File: src/rtl/rom_fsm_sequencer_if.sv
// Table-configuration bus for rom_fsm_sequencer: write strobe, address {state, x},
// data {nextstate, out}, and the write-rejected pulse returned by the sequencer.
interface rom_fsm_sequencer_if #(
    parameter int SW = 3,
    parameter int OW = 3
);
    logic             cfg_we;
    logic [SW:0]      cfg_addr;
    logic [SW+OW-1:0] cfg_wdata;
    logic             cfg_err;

    modport master (output cfg_we, output cfg_addr, output cfg_wdata, input  cfg_err);
    modport slave  (input  cfg_we, input  cfg_addr, input  cfg_wdata, output cfg_err);
endinterface

File: src/rtl/rom_fsm_sequencer.sv
// Run-control sequencer around a writable {nextstate, out} table addressed by {state, x_in}.
// Optional macro SEQ_VALID_CHECK_EN adds per-entry valid bits and an invalid-fetch fault (err).
module rom_fsm_sequencer #(
    parameter int SW = 3,
    parameter int OW = 3,
    parameter int CW = 8
) (
    input  logic                  clk,
    input  logic                  reset,
    rom_fsm_sequencer_if.slave    cfg,
    input  logic                  start,
    input  logic                  stop,
    input  logic                  step,
    input  logic                  x_in,
    input  logic [SW-1:0]         start_state,
    input  logic [SW-1:0]         halt_state,
    output logic [SW-1:0]         state,
    output logic [OW-1:0]         dout,
    output logic                  dout_valid,
    output logic [1:0]            ctl,
    output logic [CW-1:0]         adv_count,
    output logic                  err
);
    localparam int DEPTH = 2 ** (SW + 1);

    localparam logic [1:0] CTL_IDLE  = 2'b00;
    localparam logic [1:0] CTL_RUN   = 2'b01;
    localparam logic [1:0] CTL_PAUSE = 2'b10;
    localparam logic [1:0] CTL_DONE  = 2'b11;

    logic [SW+OW-1:0] tbl_r [DEPTH];
    logic [1:0]       ctl_r;
    logic [SW-1:0]    state_r;
    logic [OW-1:0]    dout_r;
    logic             dout_valid_r;
    logic [CW-1:0]    adv_count_r;
    logic             cfg_err_r;

    logic [SW:0]      fetch_addr_s;
    logic [SW+OW-1:0] entry_s;
    logic [SW-1:0]    nxt_state_s;
    logic [OW-1:0]    nxt_out_s;
    logic             wr_ok_s;
    logic             start_go_s;
    logic             adv_s;
    logic             fresh_s;
    logic [1:0]       ctl_nxt_s;

    assign fetch_addr_s = {state_r, x_in};
    assign entry_s      = tbl_r[fetch_addr_s];
    assign nxt_state_s  = entry_s[SW+OW-1:OW];
    assign nxt_out_s    = entry_s[OW-1:0];
    assign wr_ok_s      = cfg.cfg_we && (ctl_r != CTL_RUN);
    // stop outranks start everywhere; outside RUN it simply masks start
    assign start_go_s   = start && !stop;

`ifdef SEQ_VALID_CHECK_EN
    logic [DEPTH-1:0] vld_r;
    logic             fault_s;
    logic             err_r;
`endif

    // Table storage: not reset, so programmed contents survive a reset
    always_ff @(posedge clk) begin
        if (wr_ok_s) begin
            tbl_r[cfg.cfg_addr] <= cfg.cfg_wdata;
        end
    end

    // Controller next-state and advance/fresh-start decode
    always_comb begin
        ctl_nxt_s = ctl_r;
        adv_s     = 1'b0;
        fresh_s   = 1'b0;
        case (ctl_r)
            CTL_IDLE: begin
                if (start_go_s) begin
                    fresh_s   = 1'b1;
                    ctl_nxt_s = CTL_RUN;
                end else if (step) begin
                    adv_s     = 1'b1;
                    ctl_nxt_s = CTL_PAUSE;
                end else begin
                    ctl_nxt_s = CTL_IDLE;
                end
            end
            CTL_RUN: begin
                if (stop) begin
                    ctl_nxt_s = CTL_PAUSE;
                end else begin
                    adv_s     = 1'b1;
                    ctl_nxt_s = (nxt_state_s == halt_state) ? CTL_DONE : CTL_RUN;
                end
            end
            CTL_PAUSE: begin
                if (start_go_s) begin
                    ctl_nxt_s = CTL_RUN;
                end else if (step) begin
                    adv_s     = 1'b1;
                    ctl_nxt_s = (nxt_state_s == halt_state) ? CTL_DONE : CTL_PAUSE;
                end else begin
                    ctl_nxt_s = CTL_PAUSE;
                end
            end
            CTL_DONE: begin
                if (start_go_s) begin
                    fresh_s   = 1'b1;
                    ctl_nxt_s = CTL_RUN;
                end else begin
                    ctl_nxt_s = CTL_DONE;
                end
            end
            default: begin
                ctl_nxt_s = CTL_IDLE;
            end
        endcase
`ifdef SEQ_VALID_CHECK_EN
        fault_s = 1'b0;
        // An invalid fetch cancels the advance and ends the run
        if (adv_s && !vld_r[fetch_addr_s]) begin
            adv_s     = 1'b0;
            fault_s   = 1'b1;
            ctl_nxt_s = CTL_DONE;
        end else begin
            fault_s   = 1'b0;
        end
`endif
    end

    // Sequencer state, output and counter registers
    always_ff @(posedge clk or negedge reset) begin
        if (!reset) begin
            ctl_r        <= CTL_IDLE;
            state_r      <= {SW{1'b0}};
            dout_r       <= {OW{1'b0}};
            dout_valid_r <= 1'b0;
            adv_count_r  <= {CW{1'b0}};
            cfg_err_r    <= 1'b0;
        end else begin
            ctl_r        <= ctl_nxt_s;
            dout_valid_r <= adv_s;
            cfg_err_r    <= cfg.cfg_we && (ctl_r == CTL_RUN);
            if (fresh_s) begin
                state_r     <= start_state;
                adv_count_r <= {CW{1'b0}};
            end else if (adv_s) begin
                state_r     <= nxt_state_s;
                dout_r      <= nxt_out_s;
                if (adv_count_r != {CW{1'b1}}) begin
                    adv_count_r <= adv_count_r + {{(CW-1){1'b0}}, 1'b1};
                end
            end
        end
    end

`ifdef SEQ_VALID_CHECK_EN
    // Valid bits and sticky fault flag; cleared by reset, fault also by a fresh start
    always_ff @(posedge clk or negedge reset) begin
        if (!reset) begin
            vld_r <= {DEPTH{1'b0}};
            err_r <= 1'b0;
        end else begin
            if (wr_ok_s) begin
                vld_r[cfg.cfg_addr] <= 1'b1;
            end
            if (fresh_s) begin
                err_r <= 1'b0;
            end else if (fault_s) begin
                err_r <= 1'b1;
            end
        end
    end
    assign err = err_r;
`else
    assign err = 1'b0;
`endif

    assign cfg.cfg_err = cfg_err_r;
    assign state       = state_r;
    assign dout        = dout_r;
    assign dout_valid  = dout_valid_r;
    assign ctl         = ctl_r;
    assign adv_count   = adv_count_r;

endmodule
File: src/flat_wrapper.sv
// flat-port wrapper written by rule: the top's interface ports become plain ports
module rom_fsm_sequencer_flat 
#(
    parameter int SW = 3,
    parameter int OW = 3,
    parameter int CW = 8
)
  (clk, reset, start, stop, step, x_in, start_state, halt_state, state, dout, dout_valid, ctl, adv_count, err, cfg_cfg_we, cfg_cfg_addr, cfg_cfg_wdata, cfg_cfg_err);
  rom_fsm_sequencer_if #(.SW(SW), .OW(OW)) cfg_i ();
  input  logic clk;
  input  logic reset;
  input  logic start;
  input  logic stop;
  input  logic step;
  input  logic x_in;
  input  logic [SW-1:0] start_state;
  input  logic [SW-1:0] halt_state;
  output logic [SW-1:0] state;
  output logic [OW-1:0] dout;
  output logic dout_valid;
  output logic [1:0] ctl;
  output logic [CW-1:0] adv_count;
  output logic err;
  input wire logic [$bits(cfg_i.cfg_we)-1:0] cfg_cfg_we;
  input wire logic [$bits(cfg_i.cfg_addr)-1:0] cfg_cfg_addr;
  input wire logic [$bits(cfg_i.cfg_wdata)-1:0] cfg_cfg_wdata;
  output wire logic [$bits(cfg_i.cfg_err)-1:0] cfg_cfg_err;
  assign cfg_i.cfg_we = cfg_cfg_we;
  assign cfg_i.cfg_addr = cfg_cfg_addr;
  assign cfg_i.cfg_wdata = cfg_cfg_wdata;
  assign cfg_cfg_err = cfg_i.cfg_err;
  rom_fsm_sequencer #(.SW(SW), .OW(OW), .CW(CW)) u_core (.clk(clk), .reset(reset), .cfg(cfg_i), .start(start), .stop(stop), .step(step), .x_in(x_in), .start_state(start_state), .halt_state(halt_state), .state(state), .dout(dout), .dout_valid(dout_valid), .ctl(ctl), .adv_count(adv_count), .err(err));
endmodule
File: config.mk
export PLATFORM = asap7
export DESIGN_NAME = rom_fsm_sequencer_flat
export DESIGN_NICKNAME = d
export VERILOG_FILES = /design/src/rtl/rom_fsm_sequencer_if.sv /design/src/rtl/rom_fsm_sequencer.sv /design/src/flat_wrapper.sv
export SDC_FILE = /design/constraint.sdc
export NUM_CORES = 1
export LEC_CHECK = 0
export BUFFER_PORTS_ARGS = -buffer_cell BUFx2_ASAP7_75t_R
export CAP_MARGIN = 40
export CORE_UTILIZATION = 61
export CORNER = TC
export DETAILED_ROUTE_END_ITERATION = 12
export PLACE_DENSITY_LB_ADDON = 0.05
export SYNTH_ARGS = -nofsm -noshare
export SYNTH_HDL_FRONTEND = slang
export SYNTH_SLANG_ARGS = --single-unit
File: constraint.sdc
# times in ps, capacitances in fF
create_clock -name clk -period 370 [get_ports clk]
set_input_delay 74 -clock clk [delete_from_list [all_inputs] [get_ports clk]]
set_output_delay 74 -clock clk [all_outputs]
set_load 0.5 [all_outputs]
Word level (Yosys, flattened, before mapping)
Memories as Yosys holds them, arrays and structs flattened.
Index checks and enable logic that the tools add are counted.
{"block": "word_totals", "regBits": 18, "latchBits": 0, "mem_bits_rw": 96, "mem_bits_ro": 0, "input_bits": 23, "output_inout_bits": 19, "wordCells": 48, "n_memories": 1}
{"name": "u_core.tbl_r", "depth": 16, "word_bits": 6, "rd": 1, "rd_ports_with_merged_regs": 0, "wr": 1, "line": "rom_fsm_sequencer.sv:31", "source": "logic [SW+OW-1:0] tbl_r [DEPTH];"}
{"block": "op_classes", "add_sub_neg": 1, "mul": 0, "div": 0, "n_lt_le_gt_ge": 0, "eq_ne": 6, "shift": 0, "mux": 22, "bitwise": 1, "reduce_logical": 11}
{"cell": "two-way mux 8 bit", "n": 3}
{"cell": "two-way mux 2 bit", "n": 7}
{"cell": "adder 8 x 1 -> 8 bit, second input constant", "n": 1}
{"cell": "two-way mux 1 bit", "n": 8}
{"cell": "inequality test 8 bit, second input constant", "n": 1}
{"cell": "case mux 2 bit (4 select lines)", "n": 1}
{"cell": "two-way mux 3 bit", "n": 2}
{"cell": "equality test 2 bit, second input constant", "n": 2}
{"cell": "AND reduction 2 bit", "n": 2}
{"cell": "nonzero test 2 bit", "n": 2}
{"cell": "OR reduction 2 bit", "n": 2}
{"cell": "equality test 3 bit", "n": 1}
{"cell": "logical AND 1 bit", "n": 3}
{"cell": "equality test 2 x 1 -> 1 bit, second input constant", "n": 1}
{"cell": "logical NOT 2 bit", "n": 1}
{"cell": "inequality test 2 x 1 -> 1 bit, second input constant", "n": 1}
{"cell": "case mux 1 bit (2 select lines)", "n": 1}
{"cell": "logical NOT 1 bit", "n": 1}
{"cell": "inverter 1 bit", "n": 1}

Longest topological paths before layout
Gate-level depths: netlist of run 1.
{"block": "logic_depth", "depth_word": 6, "mapped_depth": 8, "mapped_depth_nobuf": 6}

Worst setup path before layout of run 1
Ideal clock, no wire load.
{"block": "synth_timing", "kind": "register to register", "start": "register u_core.adv_count_r[3], in the netlist u_core.adv_count[3]", "end": "register u_core.adv_count_r[3], in the netlist u_core.adv_count[3]", "setup_ps": 18.7, "arrival_ps": 267.3, "t_required_ps": 351.3, "setup_slack_ps": 84.0, "path_stages_with_launch": 7, "synth_period_minus_slack_ps": 286.0, "cell_sequence": "DFFASRHQNx1 OR4x1 OR5x1 OA21x2 OA211x2 XNOR2x1 AND2x2"}
{"block": "synth_between", "elab_chain_len": 4}
{"item": "start: declaration", "line": "rom_fsm_sequencer.sv:36", "source": "logic [CW-1:0] adv_count_r;"}
{"item": "start signal: assignment", "line": "rom_fsm_sequencer.sv:137", "source": "adv_count_r <= {CW{1'b0}};"}
{"item": "start signal: assignment", "line": "rom_fsm_sequencer.sv:145", "source": "adv_count_r <= {CW{1'b0}};"}
{"item": "start signal: assignment", "line": "rom_fsm_sequencer.sv:150", "source": "adv_count_r <= adv_count_r + {{(CW-1){1'b0}}, 1'b1};"}
{"item": "adder 8 x 1 -> 8 bit", "line": "rom_fsm_sequencer.sv:150"}
{"item": "two-way mux 8 bit", "line": "rom_fsm_sequencer.sv:149", "source": "if (adv_count_r != {CW{1'b1}}) begin"}
{"item": "two-way mux 8 bit", "line": "rom_fsm_sequencer.sv:146", "source": "end else if (adv_s) begin"}
{"item": "two-way mux 8 bit", "line": "rom_fsm_sequencer.sv:143", "source": "if (fresh_s) begin"}
Parallel ways exist; a longest one is shown, timed or not. The select of a mux whose other input is x is not followed.
A chain may end at the register's enable or synchronous reset.

Final worst setup path of run 1
{"block": "layout_timing", "start": "register u_core.state_r[0], in the netlist u_core.state[0]", "end": "output port state[0]"}
{"item": "start: declaration", "line": "rom_fsm_sequencer.sv:33", "source": "logic [SW-1:0] state_r;"}
{"item": "start signal: assignment", "line": "rom_fsm_sequencer.sv:134", "source": "state_r <= {SW{1'b0}};"}
{"item": "start signal: assignment", "line": "rom_fsm_sequencer.sv:144", "source": "state_r <= start_state;"}
{"item": "start signal: assignment", "line": "rom_fsm_sequencer.sv:147", "source": "state_r <= nxt_state_s;"}
{"item": "end: declaration", "line": "flat_wrapper.sv:18", "source": "output logic [SW-1:0] state;"}
No word-level cell between the ends.

==> reports/qor.yml, run 1 <==
clock_tree:
  numCtsBuffers: 17
  clkLatencyLatePin_ps: 83
  root_buffer: "BUFx4"
  path_clk_slew_ps: 13
  cts_buffer_depth: 2
  cts_setup_buffers: 0
  htreeDepth: 4
  cts_resized: 0
  cts_tree: "built"
  cts_hold_buf: 0
  clock_sinks: 114
synth:
  synth_cell_types: 34
  synth_area_um2: 80.7
  synthCells: 638
  ys_ff_latch: 114
  syn_avg_cell_area_um2: 0.126
  yosysSeqAreaShare_pct: 43.2
  ys_warn_count: 1
power:
  p_int_uw: 1340
  p_sw_uw: 605
  irDropWorstVdd_v: 0.00688
  p_comb_share_pct: 36.6
  cellPowerDensity_nw_per_um2: 22000
  p_seq_share_pct: 43.5
  leakagePower_uw: 0.0671
  clockPowerShare_pct: 19.9
  p_sw_share_pct: 31.2
cells_and_area:
  final_cell_mix: "AO21x1, NOR2x1, DFFHQNx1, INVx1, NAND2x1"
  stdcell_area_um2: 88.4
  area_delta_synth_final_pct: 9.56
  nNetsFinal: 701
  final_common_cell: "AO21x1"
  fillCellCount: 745
  layout-drive-gt1-share_pct: 24.7
  antennaDiodeCount: 0
sta:
  layout_worst_path_cycle_share_pct: 90.4
  relSlewSlack_pct: 64.4
  skew_ps: 5.89
  worst_pin_slew_ps: 114
  setup_slack_ps: 35.7
  rsz0062_at_grt: "no"
  setup_viol: 0
  period_needed_ps: 334
  final-hold-violation-count: 0
  tns_ps: 0
  max_freq_ghz: 2.99
  maxSlewViolCount: 0
die:
  start_util_pct: 62.1
  dieArea_um2: 182
  die_h_um: 13.5
  core_area_um2: 130
  num_rows: 42
  fp.dieW_um: 13.5
  ioPinCount: 42
place:
  place_hpwl_mm: 1.10
  placed_area_um2: 83.6
  gp_congestion: 0.598
  port_buffers: 40
  place_ws_ps: 44.1
route:
  drt_iter0_markers: 103
  dr.pass1.iters: 4
  m2Wirelength_um: 610
  wl_mm: 1.58
  via_per_inst: 7.24
  routed-wl-m3_um: 755
  dr.max_layer_used: "M5"
  routed-via-count: 5595
  route.m4.wl_um: 183
  post_drt_wl_per_cell_um: 2.04
  ant_nets: 0
  drc: 0
critical_path:
  cp-startpoint: "u_core.state[0]"
  cp.arrival_ps: 260
  start_kind: "flip-flop"
  crit_path_cell_trace: "BUFx6f, INVx3, BUFx2"
  worstPathRequired_ps: 296
  cp-end-kind: "output pin"
  crit_path_top_delay_cell: "DFFASRHQNx1"
  worst-path-buf-inv: 3
  cp.depth: 3
  r2r_end: "u_core.ctl[1]"
  slowest_delay_ps: 72
  reg2reg_slack_ps: 44
  reg2regPathDepth: 7
  r2r-start: "u_core.state[0]"
  crit_type: "flip-flop to output pin"
  path_delay_family: "buffers and inverters"
  path_max_fanout: 43
outcome:
  status: "complete, no violations"
global_route:
  grt_pass1_vias: 5054
  gr-total-overflow: 0
  grt_pass1_wl_mm: 2.51
  grt_usage_pct: 11.1
  grt_max_degree: 72
worst_hold_path:
  hold_class: "input pin to asynchronous set/reset pin"
run:
  maxCapViolCount: 0
-- worst register-to-register path, stage by stage, from the launching register on --
cell and delay, ps:
DFFASRHQNx1 70, BUFx6f 43, INVx3 34, OA211x2 47, OA33x2 46, AND3x1 24
OA211x2 31, AO21x1 21
-- worst max-delay path by stage --
stage | to
after floorplan | u_core.adv_count[3]
after global placement | u_core.dout[0]
after detailed placement | u_core.dout[1]
after CTS | state[0]
after global routing | state[0]
final | state[0]
-- state kept, by name (all words and copies together) (netlist names) --
name,cells
u_core.adv_count,8
u_core.cfg.cfg_err,1
u_core.ctl,2
u_core.dout,3
u_core.dout_valid,1
u_core.state,3
u_core.tbl_r,96
-- area by class of cell --
| class | count | area [um2] | share of cell area, % |
|---|---|---|---|
| multi-input cells | 404 | 38.5 | 43.6 |
| flip-flops and latches | 114 | 34.8 | 39.4 |
| clock buffers | 27 | 4.53 | 5.13 |
| repair buffers | 45 | 3.53 | 3.99 |
| inverters | 77 | 3.46 | 3.91 |
| well taps | 84 | 2.45 | 2.77 |
| tie cells | 19 | 0.831 | 0.940 |
| clock inverters | 3 | 0.219 | 0.247 |
-- kinds of logic (layout without fill, tap and decap cells) --
| kind of cell | count (synthesis) | after routing | share of synthesized area [%] |
|---|---|---|---|
| AO/OA/AOI/OAI | 184 | 184 | 23.2 |
| XOR/XNOR | 4 | 4 | 0.868 |
| buffers and inverters | 118 | 152 | 8.95 |
| flip-flops | 114 | 114 | 43.2 |
| other | 2 | 19 | 0.108 |
| AND/OR/NAND/NOR | 216 | 216 | 23.7 |
-- synthesized netlist by cell type --
library cell | instances | share of area (%)
OA22x2 | 1 | 0.18
AO221x1 | 3 | 0.54
AND2x2 | 21 | 2.3
BUFx12f | 2 | 0.65
AND5x1 | 1 | 0.14
DFFHQNx1 | 96 | 35
NOR2x1 | 100 | 11
OR4x1 | 2 | 0.25
OR3x1 | 13 | 1.4
AND3x1 | 16 | 1.7
AOI211x1 | 1 | 0.22
OAI22x1 | 1 | 0.18
OAI21x1 | 3 | 0.43
BUFx3 | 12 | 1.3
AO21x1 | 103 | 11
OA211x2 | 53 | 7.7
INVx3 | 2 | 0.18
INVx2 | 2 | 0.14
TIELOx1 | 1 | 0.054
OA33x2 | 6 | 1.1
AND4x1 | 5 | 0.63
NAND2x1 | 54 | 5.9
XNOR2x1 | 4 | 0.87
AOI21x1 | 4 | 0.58
OR2x2 | 2 | 0.22
AO32x1 | 1 | 0.14
DFFASRHQNx1 | 18 | 8.5
BUFx6f | 3 | 0.54
OR5x1 | 1 | 0.14
INVx1 | 73 | 4.0
NOR3x1 | 1 | 0.20
OA21x2 | 8 | 1.0
BUFx2 | 24 | 2.2
TIEHIx1 | 1 | 0.054
-- per-stage QoR --
step | cells | utilization (%) | hold WS (ps) | total power, uW
floorplan | 655 | - | 52.8 | 1470
global placement | 743 | 64.4 | 62.6 | 1550
detailed placement | 743 | 64.4 | 62.3 | 1560
CTS | 773 | 68.1 | 2.73 | 1940
global route | 773 | 68.1 | 0.620 | 2000
finish | 773 | 68.1 | 3.13 | 1940
-- routing by layer --
layer  GRT usage [%]  up-vias
M1                 -     2172
M2              25.7     3051
M3              21.5      337
M4              4.31       35
M5              2.77        0
M6                 0        0
M7                 0        -
-- power groups by stage --
| stage | combinational (uW) | clock, uW | sequential (uW) |
|---|---|---|---|
| final | 711 | 386 | 843 |
| after global routing | 746 | 401 | 855 |
| after CTS | 709 | 388 | 843 |
| after detailed placement | 704 | 0 | 852 |
| after global placement | 699 | 0 | 851 |
| after floorplan | 636 | 0 | 830 |
(Power assumes the default switching activity.)
==> run 2: changes to the inputs <==
- CORE_UTILIZATION: 61 -> 65
- clock period: 370 -> 400 ps (I/O delays scaled with it)
==> run 2 against run 1 <==
  * Register-to-register slack gained 31 ps
  * Non-clock buffer count shrank 1
  * Worst setup slack gained 39 ps
  * Die area shrank 5.2%
  * Routed wire length shrank 0.82%
  * Cell count shrank 0.91%
  * Design area is essentially flat
  * Critical path type unchanged
  * Critical endpoint unchanged
  * Largest cell class unchanged
  * Highest routed layer unchanged
==> reports/qor.yml, run 2 (same netlist as run 1, synthesis figures left out) <==
power:
  clockPowerShare_pct: 21.0  # +1.1 points
  p_sw_uw: 559  # -7.6%
  leakagePower_uw: 0.0675  # +0.63%
  p_seq_share_pct: 43.0  # -0.5 points
  p_comb_share_pct: 36.0  # -0.6 points
  irDropWorstVdd_v: 0.0110  # +60%
  p_sw_share_pct: 30.7  # -0.43 points
  p_int_uw: 1260  # -5.7%
  cellPowerDensity_nw_per_um2: 20600  # -6.3%
clock_tree:
  cts_tree: "built"
  cts_buffer_depth: 2  # unchanged
  root_buffer: "BUFx4"
  clock_sinks: 114  # unchanged
  clkLatencyLatePin_ps: 84  # about the same
  numCtsBuffers: 17  # unchanged
  cts_setup_buffers: 0  # unchanged
  cts_hold_buf: 0  # unchanged
  cts_resized: 0  # unchanged
  htreeDepth: 4  # unchanged
  path_clk_slew_ps: 13  # about the same
cells_and_area:
  final_cell_mix: "AO21x1, NOR2x1, DFFHQNx1, INVx1, NAND2x1"
  final_common_cell: "AO21x1"
  layout-drive-gt1-share_pct: 24.3  # -0.33 points
  seq_area_um2: 34.8  # unchanged
  nNetsFinal: 700  # -0.14%
  area_delta_synth_final_pct: 9.60  # about the same
  fillCellCount: 618  # -17%
  multiInputGateArea_um2: 38.5  # unchanged
  largest_reg_flops: 96  # unchanged
  antennaDiodeCount: 0  # unchanged
  top_register: "u_core.tbl_r"
  layout.cells.non_filler: 766  # -0.91%
sta:
  worst_pin_slew_ps: 115  # +1.27 ps
  skew_ps: 5.88  # -0.00690 ps
  final-hold-violation-count: 0  # unchanged
  rsz0062_at_grt: "no"
  period_needed_ps: 325
  relSlewSlack_pct: 64.0  # -0.40 points
  layout_worst_path_cycle_share_pct: 81.3
  max_freq_ghz: 3.07
  tns_ps: 0  # unchanged
  maxSlewViolCount: 0  # unchanged
  holdWs_ps: 6.10  # +2.97 ps
  setup_viol: 0  # unchanged
route:
  post_drt_wl_per_cell_um: 2.04  # about the same
  dr.pass1.iters: 4  # unchanged
  drc: 0  # unchanged
  routed-via-count: 5560  # -0.63%
  wl_mm: 1.57  # -0.82%
  via_per_inst: 7.26  # +0.28%
  ant_nets: 0  # unchanged
  drt_iter0_markers: 132  # +28%
critical_path:
  crit_type: "flip-flop to output pin"
  start_kind: "flip-flop"
  cp.depth: 2  # -1
  slowest_delay_ps: 89  # +17 ps
  cp.arrival_ps: 245  # -15 ps
  path_max_fanout: 17  # -60%
  crit_path_top_delay_cell: "DFFASRHQNx1"
  reg2regPathDepth: 6  # -1
  crit_path_cell_trace: "INVx3, BUFx2"
  worst-path-buf-inv: 2  # -1
  r2r-start: "u_core.state[0]"
  reg2reg_slack_ps: 75  # +31 ps
  cp-end-kind: "output pin"
  path_delay_family: "flip-flops"
  worstPathRequired_ps: 320  # +24 ps
  r2r_end: "u_core.ctl[0]"
global_route:
  grt_pass1_wl_mm: 2.48  # -0.96%
  grt_max_degree: 77  # +6.9%
  gr-total-overflow: 0  # unchanged
  grt_pass1_vias: 5065  # +0.22%
  grt_usage_pct: 11.2  # +0.13 points
die:
  num_rows: 40  # -4.8%
  fp.dieW_um: 13.1  # -2.7%
  core_area_um2: 120  # -7.9%
  start_util_pct: 67.5  # +5.3 points
  dieArea_um2: 173  # -5.2%
  die_h_um: 13.1  # -2.7%
  ioPinCount: 42  # unchanged
outcome:
  status: "complete, no violations"
worst_hold_path:
  hold_class: "input pin to asynchronous set/reset pin"
place:
  place_hpwl_mm: 1.10  # -0.32%
  port_buffers: 40  # unchanged
  place_inst: 738  # -0.67%
  gp_congestion: 0.612  # +2.3%
run:
  maxCapViolCount: 0  # unchanged
run 2: cell types whose count changed in the layout (fill, tap and decap cells not counted), sizes merged:
cell  previous run  this run
BUF             72        70
INV             80        79
run 2: cell type report:
class                      count  share of cell area, %
inverter                      77                   3.91
timing repair buffer          44                   3.83
sequential                   114                   39.4
tap                           80                   2.64
tie                           19                  0.940
clock inverter                 2                  0.165
clock buffer                  26                   5.54
multi-input combinational    404                   43.6
run 2: power groups by stage:
stage	Sequential, uW	Clock [uW]	Combinational, uW
final	783	381	654
after global routing	794	395	685
after CTS	783	384	651
after detailed placement	791	0	647
after global placement	790	0	639
after floorplan	768	0	588
run 2: stage by stage:
stage	util [%]	setup slack [ps]	power (uW)	cell area, um2
6_report	74.0	74.6	1820	88.4
3_3_place_gp	69.7	65.8	1430	83.4
2_1_floorplan	-	114	1360	81.4
4_1_cts	74.0	76.9	1820	88.4
5_1_grt	74.0	67.4	1870	88.4
3_5_place_dp	69.7	60.4	1440	83.4
run 2: routing by layer:
layer,GRT usage (%),vias to the layer above,routed length [um]
M1,-,2169,-
M2,26.6,2955,594
M3,20.9,394,734
M4,4.32,42,198
M5,3.26,0,39
M6,0,0,0
M7,0,-,0
run 2: how the worst max path moves through the flow:
stage	slack, ps	to	from
2_1_floorplan	114	u_core.adv_count[3]	u_core.adv_count[3]
3_3_place_gp	66	u_core.dout[1]	x_in
3_5_place_dp	60	u_core.dout[1]	x_in
4_1_cts	77	u_core.ctl[0]	u_core.state[0]
5_1_grt	67	state[0]	u_core.state[0]
6_report	75	state[0]	u_core.state[0]
run 2: worst register-to-register path: cells and delay by family, from the launching register on:
kind                   cells  stage delay, ps
buffers and inverters      1              57
AOI/OAI and AO/OA          5             158
DFF                        1              89
